<file path="config.mk">
export PLATFORM = asap7
export DESIGN_NAME = chain_ctrl
export DESIGN_NICKNAME = d
export VERILOG_FILES = /design/src/rtl/chain_ctrl_pkg.sv /design/src/rtl/btn_debounce.sv /design/src/rtl/chain_ctrl.sv
export SDC_FILE = /design/constraint.sdc
export NUM_CORES = 1
export LEC_CHECK = 0
export ABC_AREA = 1
export ABC_CLOCK_PERIOD_IN_PS = 195
export BUFFER_PORTS_ARGS = -buffer_cell BUFx2_ASAP7_75t_R
export CAP_MARGIN = 20
export CORE_MARGIN = 1.5
export CORE_UTILIZATION = 52
export CORNER = TC
export CTS_CLUSTER_SIZE = 14
export DETAILED_ROUTE_END_ITERATION = 10
export PLACE_DENSITY = 0.76
export SLEW_MARGIN = 5
export SYNTH_ARGS = -nofsm -noshare
export SYNTH_HDL_FRONTEND = slang
export SYNTH_SLANG_ARGS = --single-unit
</file>
<file path="constraint.sdc">
# times in ps, capacitances in fF
create_clock -name clk -period 195 [get_ports clk]
set_clock_uncertainty 5 [all_clocks]
set_input_delay 19.5 -clock clk [delete_from_list [all_inputs] [get_ports clk]]
set_output_delay 19.5 -clock clk [all_outputs]
set_load 2 [all_outputs]
</file>
<file path="src/rtl/chain_ctrl_pkg.sv">
// Shared definitions for the display counter-chain run/stop/step sequencer.
//   state_e : FSM state codes, also driven out on chain_ctrl.state
//   B_*     : bit index of each board button inside the 4-bit button bus
package chain_ctrl_pkg;

  typedef enum logic [2:0] {
    S_STOP  = 3'd0,
    S_RUN   = 3'd1,
    S_STEP  = 3'd2,
    S_LOAD  = 3'd3,
    S_CLEAR = 3'd4
  } state_e;

  localparam int unsigned NUM_BTN = 4;
  localparam int unsigned B_RUN   = 0;
  localparam int unsigned B_STEP  = 1;
  localparam int unsigned B_LOAD  = 2;
  localparam int unsigned B_CLR   = 3;

endpackage

</file>
<file path="src/rtl/btn_debounce.sv">
// Single-button conditioner: 2-FF synchroniser, ms-strobe debounce counter and
// rising-edge press pulse.
//   clk_i   : system clock
//   rst_i   : synchronous active-high reset
//   ce1ms_i : one-clk strobe every 1 ms
//   btn_i   : raw asynchronous button level
//   press_o : one-clk pulse when the debounced level rises
module btn_debounce #(
  parameter int unsigned DB_MS = 8,
  parameter int unsigned DB_W  = 4
) (
  input  logic clk_i,
  input  logic rst_i,
  input  logic ce1ms_i,
  input  logic btn_i,
  output logic press_o
);

  logic            sync1_q, sync2_q;
  logic            level_q, level_d;
  logic            press_q, press_d;
  logic [DB_W-1:0] cnt_q, cnt_d;

  // The counter only advances while the synced level disagrees with the
  // debounced level; any agreement in between restarts the count.
  always_comb begin
    level_d = level_q;
    cnt_d   = cnt_q;
    if (sync2_q == level_q) begin
      cnt_d = '0;
    end else if (ce1ms_i) begin
      if (cnt_q == DB_W'(DB_MS - 1)) begin
        level_d = sync2_q;
        cnt_d   = '0;
      end else begin
        cnt_d = cnt_q + 1'b1;
      end
    end
    press_d = level_d & ~level_q;
  end

  always_ff @(posedge clk_i) begin
    if (rst_i) begin
      sync1_q <= 1'b0;
      sync2_q <= 1'b0;
      level_q <= 1'b0;
      cnt_q   <= '0;
      press_q <= 1'b0;
    end else begin
      sync1_q <= btn_i;
      sync2_q <= sync1_q;
      level_q <= level_d;
      cnt_q   <= cnt_d;
      press_q <= press_d;
    end
  end

  assign press_o = press_q;

endmodule

</file>
<file path="src/rtl/chain_ctrl.sv">
// Run/stop/single-step sequencer for the 4-stage display counter chain.
// Debounces the four board buttons, gates the count-rate tick into the first
// stage's ce and issues one-clk load/clear commands.
//   clk        : system clock
//   R          : synchronous active-high reset
//   ce1ms      : 1 ms strobe for the debouncers
//   tick       : count-rate strobe
//   btn        : raw buttons [0] run/stop, [1] step, [2] load, [3] clear
//   stop_on_tc : auto-stop when the chain wraps
//   ceo_chain  : last-stage carry out (chain wrap)
//   ce_out     : ce to first chain stage (combinational tick gate)
//   load_out   : parallel-load command, one clk
//   clr_out    : clear command, one clk
//   running    : high while in RUN
//   state      : current state code
//   wrap_flag  : sticky chain-wrapped indicator, cleared by CLEAR
module chain_ctrl
  import chain_ctrl_pkg::*;
#(
  parameter int unsigned DB_MS = 8,
  parameter int unsigned DB_W  = 4
) (
  input  logic       clk,
  input  logic       R,
  input  logic       ce1ms,
  input  logic       tick,
  input  logic [3:0] btn,
  input  logic       stop_on_tc,
  input  logic       ceo_chain,
  output logic       ce_out,
  output logic       load_out,
  output logic       clr_out,
  output logic       running,
  output logic [2:0] state,
  output logic       wrap_flag
);

  logic [NUM_BTN-1:0] press;
  logic [NUM_BTN-1:0] win;
  state_e             state_q, state_d;
  logic               resume_q, resume_d;
  logic               wrap_q, wrap_d;

  for (genvar g = 0; g < NUM_BTN; g++) begin : g_db
    btn_debounce #(
      .DB_MS(DB_MS),
      .DB_W (DB_W)
    ) u_db (
      .clk_i  (clk),
      .rst_i  (R),
      .ce1ms_i(ce1ms),
      .btn_i  (btn[g]),
      .press_o(press[g])
    );
  end

  // Only the highest-priority press of a cycle survives; a surviving press
  // that the current state ignores does not let a lower one through.
  always_comb begin
    win = '0;
    if (press[B_CLR])       win[B_CLR]  = 1'b1;
    else if (press[B_LOAD]) win[B_LOAD] = 1'b1;
    else if (press[B_STEP]) win[B_STEP] = 1'b1;
    else if (press[B_RUN])  win[B_RUN]  = 1'b1;
  end

  always_comb begin
    state_d  = state_q;
    resume_d = resume_q;
    ce_out   = 1'b0;
    case (state_q)
      S_STOP: begin
        if (win[B_CLR]) begin
          state_d = S_CLEAR;
        end else if (win[B_LOAD]) begin
          state_d  = S_LOAD;
          resume_d = 1'b0;
        end else if (win[B_STEP]) begin
          state_d = S_STEP;
        end else if (win[B_RUN]) begin
          state_d = S_RUN;
        end
      end
      S_RUN: begin
        // Gate uses the current state, so a tick in the leaving clk still counts.
        ce_out = tick;
        if (win[B_CLR]) begin
          state_d = S_CLEAR;
        end else if (win[B_LOAD]) begin
          state_d  = S_LOAD;
          resume_d = 1'b1;
        end else if (win[B_RUN]) begin
          state_d = S_STOP;
        end else if (ceo_chain && stop_on_tc) begin
          state_d = S_STOP;
        end
      end
      S_STEP: begin
        if (win[B_CLR]) begin
          state_d = S_CLEAR;
        end else if (win[B_LOAD]) begin
          state_d  = S_LOAD;
          resume_d = 1'b0;
        end else if (tick) begin
          ce_out  = 1'b1;
          state_d = S_STOP;
        end
      end
      S_LOAD:  state_d = resume_q ? S_RUN : S_STOP;
      S_CLEAR: state_d = S_STOP;
      default: state_d = S_STOP;
    endcase
  end

  always_comb begin
    wrap_d = wrap_q;
    if (state_q == S_CLEAR) wrap_d = 1'b0;
    else if (ceo_chain)     wrap_d = 1'b1;
  end

  always_ff @(posedge clk) begin
    if (R) begin
      state_q  <= S_STOP;
      resume_q <= 1'b0;
      wrap_q   <= 1'b0;
    end else begin
      state_q  <= state_d;
      resume_q <= resume_d;
      wrap_q   <= wrap_d;
    end
  end

  assign load_out  = (state_q == S_LOAD);
  assign clr_out   = (state_q == S_CLEAR);
  assign running   = (state_q == S_RUN);
  assign state     = state_q;
  assign wrap_flag = wrap_q;

endmodule

</file>
==> flow_metrics.env, run 1 <==
export IMPL_overflow=0
export IMPL_synth_avg_cell_area_um2=0.1328
export IMPL_grt_max_degree=12
export IMPL_cts_tree="built"
export IMPL_track_usage=0.05135
export IMPL_ant_nets=0
export IMPL_synthTopCellsByArea="DFFHQNx1 (45%), NAND2x1 (6.6%), OA21x2 (6.4%)"
export IMPL_routed_wl_m4_um=25
export IMPL_wl_m3_um=233
export IMPL_vdd_drop_max_mv=3.036
export IMPL_nNetsFinal=254
export IMPL_fin_util=0.7313
export IMPL_grt_pass1_vias=1588
export IMPL_cts_made_buffers=5
export IMPL_min_period_ps=241.2
export IMPL_clk_latency_ps=52
export IMPL_die_y_um=9.797
export IMPL_drt_iter0_markers=8
export IMPL_place_hpwl_um=292.1
export IMPL_required_ps=171
export IMPL_dp_cells=257
export IMPL_critical_path_class="reg -> out"
export IMPL_p_leak_nw=35.09
export IMPL_cts_sinks=37
export IMPL_ys_flop_type="DFFHQNx1"
export IMPL_crit_top_cell="BUFx6f"
export IMPL_drive_gt1_frac=0.4449
export IMPL_io_buffers=17
export IMPL_fin_ws_ps=-46.15
export IMPL_async_reset_ff_frac=0
export IMPL_die_area_um2=95.98
export IMPL_setup_violations=12
export IMPL_synth_warnings=1
export IMPL_max_cap_violations=0
export IMPL_htreeDepth=2
export IMPL_stdcell_count=293
export IMPL_start_util=0.5493
export IMPL_final_hold_violation_count=0
export IMPL_via_count=1644
export IMPL_netlist_area_um2=24.03
export IMPL_p_per_area_nw_per_um2=12250
export IMPL_ys_ff_latch=37
export IMPL_cts_root_buf="BUFx2"
export IMPL_syn_inst=181
export IMPL_wire_per_inst_um=1.447
export IMPL_drv_slew=0
export IMPL_worst_pin_slew_ps=53.77
export IMPL_status="finished with violations"
export IMPL_critPathMaxFanout=3
export IMPL_failed_checks="setup timing"
export IMPL_rsz0062_at_grt="yes"
export IMPL_synth_seq_area_share=0.4490
export IMPL_ios=18
export IMPL_start_kind="flop"
export IMPL_synth_nets=191
export IMPL_synth_top_area_share=0.4490
export IMPL_fp_dieW_um=9.797
export IMPL_slowest_stage="DFFHQNx1"
export IMPL_ys_types=22
export IMPL_m2_length_um=157
export IMPL_row_count=24
export IMPL_hold_path_class="in -> reg"
export IMPL_path_clk_slew_ps=34
export IMPL_drc=0
export IMPL_place_congestion=0.4962
export IMPL_grt_pass1_wl_um=655
export IMPL_crit_chain="BUFx6f > INVx5 > NAND3x2 > NOR2x1 > OA21x2 > BUFx6f"
export IMPL_avgViaCountPerCell=5.611
export IMPL_syn2layout_area_growth_pct=33.13
export IMPL_fin_crit_sh=1.237
export IMPL_core_um2=43.74
export IMPL_crit_arrival_ps=217
export IMPL_wl_um=424
export IMPL_ff2ff_setup_slack_ps=-35
export IMPL_cts_path_max_buffers=2
export IMPL_drt_pre_antenna_iters=2
export IMPL_holdWs_ps=3.172
export IMPL_max_stage_delay_ps=63
export IMPL_diodes=0
export IMPL_max_freq_mhz=4147
export IMPL_endpoint_kind="primary output"
export IMPL_slew_headroom=0.8320
export IMPL_yosys_area_top_type="DFFHQNx1"
[layer usage]
layer | global-route usage | vias to the layer above | share of wire
M7 | 0 | - | 0
M6 | 0 | 0 | 0
M5 | 0.01508 | 0 | 0.017
M4 | 0.02331 | 10 | 0.059
M3 | 0.1081 | 48 | 0.55
M2 | 0.1016 | 890 | 0.37
M1 | - | 696 | -
[where the power goes]
part / internal [W] / total, W / switching [W]
clock: 0.0000426 / 0.000117 / 0.0000740
sequential: 0.000226 / 0.000228 / 0.00000200
combinational: 0.0000248 / 0.0000474 / 0.0000225
total: 0.000293 / 0.000392 / 0.0000985
[logic make-up after synthesis]
group / synth area share
buffers and inverters: 0.08799
AOI/OAI and AO/OA: 0.1632
and+or+nand+nor: 0.2998
DFF: 0.4490
[flip-flops by register name, indices dropped and copies added, names as in the netlist]
name               flops
g_db.u_db.cnt_q       16
g_db.u_db.press_o      4
g_db.u_db.level_q      4
g_db.u_db.sync2_q      4
resume_q               1
state                  3
wrap_flag              1
g_db.u_db.sync1_q      4
[path summary, 6_finish.rpt]
path	end	start	depth (start not counted)
min	state[0]	R	3
max	ce_out	state[1]	6
min reg2reg	g_db[2].u_db.sync2_q	g_db[2].u_db.sync1_q	1
max reg2reg	state[0]	state[1]	9
[synthesized netlist by cell type (3+ instances only)]
library cell,instances
DFFHQNx1,37
INVx1,27
NAND2x1,18
NOR2x1,16
AND3x1,15
OA21x2,15
AOI21x1,12
AND2x2,6
OAI21x1,6
NAND2x2,5
AND4x1,3
BUFx6f,3
NAND3x1,3
NOR3x1,3
[layout by cell type (no fill, tap or decap), drive strengths merged]
cell     n
INV     31
NAND3    3
AND3    16
NAND2   23
AO21     2
AOI21   12
OAI21    6
NOR3     3
NOR2    18
OA211    1
BUF     69
DFFHQN  37
AND2     6
OA21    15
AND4     3
[metrics by stage]
stage | setup slack, ps | total power, W | area, um^2 | setup TNS, ps
final | -46.15 | 0.0003920 | 31.99 | -295.4
after global placement | -2.578 | 0.0002727 | 27.76 | -2.578
after CTS | -45.60 | 0.0003893 | 30.53 | -212.1
after floorplan | -0.4635 | 0.0002629 | 24.09 | -0.4635
after detailed placement | -6.346 | 0.0002731 | 27.76 | -6.872
after global routing | -53.57 | 0.0004017 | 31.99 | -368.8
[layout make-up]
type / instances / area (um^2)
Clock buffer: 7 / 0.5540
Clock inverter: 1 / 0.07290
Fill cell: 193 / 11.75
Inverter: 30 / 1.502
Multi-Input combinational cell: 108 / 11.55
Sequential cell: 37 / 10.79
Tap cell: 48 / 1.400
Timing Repair Buffer: 62 / 6.124
[critical path: cells and delay by family, from the launching register on]
| family | cells | cell delay, ps |
|---|---|---|
| flops | 1 | 63 |
| buf+inv | 3 | 50 |
| compound gates | 1 | 26 |
| simple gates | 2 | 24 |
[repair_timing]
item / CTS / global route
endpoints found under the setup margin: 7 / 13
resized for setup: 14 / 17
setup buffers: 10 / 8
pin swaps: 7 / 4
hold endpoints to repair: 6 / 0
hold buffers: 10 / 0
No activity file was read; power rests on OpenSTA's default activity.
==> run 2, diff against run 1 <==
Settings changed: PLACE_DENSITY 0.76 to 0.81.
==> flow_metrics.env, run 2 (synthesis gave the netlist of run 1 again) <==
export IMPL_dp_cells=256
export IMPL_grt_pass1_vias=1628
export IMPL_start_util=0.5493
export IMPL_stdcell_count=290
export IMPL_syn2layout_area_growth_pct=31.01
export IMPL_placed_area_um2=27.61
export IMPL_p_int_w=0.0002948
export IMPL_p_clk_frac=0.282
export IMPL_crit_top_cell="BUFx6f"
export IMPL_drv_slew=0
export IMPL_p_per_area_nw_per_um2=12400
export IMPL_power_share_sequential=0.585
export IMPL_top_register="g_db.u_db.cnt_q"
export IMPL_final_hold_violation_count=0
export IMPL_via_count=1652
export IMPL_place_congestion=0.4824
export IMPL_nNetsFinal=252
export IMPL_holdWs_ps=3.568
export IMPL_routed_wl_m4_um=31
export IMPL_grt_max_degree=11
export IMPL_worst_pin_slew_ps=55.47
export IMPL_cts_made_buffers=5
export IMPL_wl_um=441
export IMPL_crit_arrival_ps=220
export IMPL_power_share_switching=0.2446
export IMPL_critPathMaxFanout=4
export IMPL_nFillCells=190
export IMPL_setup_violations=11
export IMPL_use_m3=0.1227
export IMPL_pre_cts_ws_ps=-9.386
export IMPL_cts_path_max_buffers=2
export IMPL_drc=0
export IMPL_start_kind="flop"
export IMPL_max_cap_violations=0
export IMPL_crit_chain="BUFx6f > INVx5 > NAND3x2 > NOR2x1 > OA21x2 > BUFx6f"
export IMPL_clk_latency_ps=51
export IMPL_die_area_um2=95.98
export IMPL_largest_register_ffs=16
export IMPL_rsz0062_at_grt="yes"
export IMPL_required_ps=171
export IMPL_p_leak_nw=34.06
export IMPL_min_path_cells=3
export IMPL_path_clk_slew_ps=33
export IMPL_ff2ff_setup_slack_ps=-37
export IMPL_wl_m3_um=241
export IMPL_status="finished with violations"
export IMPL_io_buffers=17
export IMPL_fp_dieW_um=9.797
export IMPL_cts_sinks=37
export IMPL_pwr_share_comb=0.133
export IMPL_hold_path_class="in -> reg"
export IMPL_htreeDepth=2
export IMPL_avgViaCountPerCell=5.697
export IMPL_diodes=0
export IMPL_p_sw_w=0.00009550
export IMPL_wire_per_inst_um=1.521
export IMPL_row_count=24
export IMPL_grt_pass1_wl_um=691
export IMPL_min_period_ps=244.7
export IMPL_vdd_drop_max_mv=3.446
export IMPL_critical_path_class="reg -> out"
export IMPL_ant_nets=0
export IMPL_layout_commonest_cell="DFFHQNx1"
export IMPL_drt_pre_antenna_iters=2
export IMPL_busiest_layer="M3"
export IMPL_ios=18
export IMPL_fin_ws_ps=-49.66
export IMPL_use_m2=0.1016
export IMPL_fin_util=0.7197
export IMPL_core_um2=43.74
export IMPL_m2_length_um=154
export IMPL_failed_checks="setup timing"
export IMPL_max_stage_delay_ps=60
export IMPL_cts_tree="built"
export IMPL_track_usage=0.05412
export IMPL_max_freq_mhz=4087
export IMPL_overflow=0
export IMPL_place_hpwl_um=301.8
export IMPL_final_cell_area_um2=31.48
export IMPL_slowest_stage="DFFHQNx1"
export IMPL_cts_root_buf="BUFx2"
export IMPL_endpoint_kind="primary output"
export IMPL_slew_headroom=0.8267
export IMPL_die_y_um=9.797
export IMPL_fin_crit_sh=1.255
export IMPL_drive_gt1_frac=0.4256
export IMPL_drt_iter0_markers=12
export IMPL_reg2regPathDepth=10
export IMPL_final_cell_mix="DFFHQNx1 (37), INVx1 (26), BUFx2 (26)"
export IMPL_grtUsagem4=0.02415
run 2: timing repair:
item                                   4_1_cts  5_1_grt
pin swaps                                    4        2
setup buffers                                9        8
endpoints found under the hold margin        6        0
gates resized for setup                     12       11
hold buffers                                10        0
setup endpoints to repair                    7       13
run 2: critical path, delay by kind of cell (launching register included):
kind                   cells  cell delay (ps)
AO/OA/AOI/OAI              1               28
flip-flops                 1               60
buffers and inverters      3               51
AND/OR/NAND/NOR            2               28
run 2: power groups by stage:
stage                     clock, W  sequential, W  combinational, W
after floorplan                  0       0.000238         0.0000248
after global placement           0       0.000238         0.0000346
after detailed placement         0       0.000238         0.0000352
after CTS                 0.000112       0.000228         0.0000431
after global routing      0.000116       0.000228         0.0000537
final                     0.000110       0.000228         0.0000520
run 2: per-stage QoR:
step,total power (W),setup TNS [ps]
5_1_grt,0.0003980,-343.6
3_5_place_dp,0.0002733,-9.652
4_1_cts,0.0003835,-230.7
6_report,0.0003904,-264.1
2_1_floorplan,0.0002629,-0.4635
3_3_place_gp,0.0002726,-2.845
run 2: layer usage:
metal  part of all wire  up-vias
M7                    0        -
M6                    0        0
M5                0.029        0
M4                0.070       18
M3                 0.55       65
M2                 0.35      878
M1                    -      691
run 2: area by class of cell:
cell class	count	area (um^2)	share of cell area
clock buffer	7	0.5540	0.01760
tap	48	1.400	0.04447
timing repair buffer	60	5.949	0.1890
sequential	37	10.79	0.3428
inverter	30	1.473	0.04678
multi-input combinational	108	11.31	0.3594
run 2: final timing paths:
check,from,endpoint
setup reg to reg,state[0],state[0]
hold reg to reg,g_db[1].u_db.sync1_q,g_db[1].u_db.sync2_q
hold / removal,R,state[0]
setup / recovery,state[1],ce_out
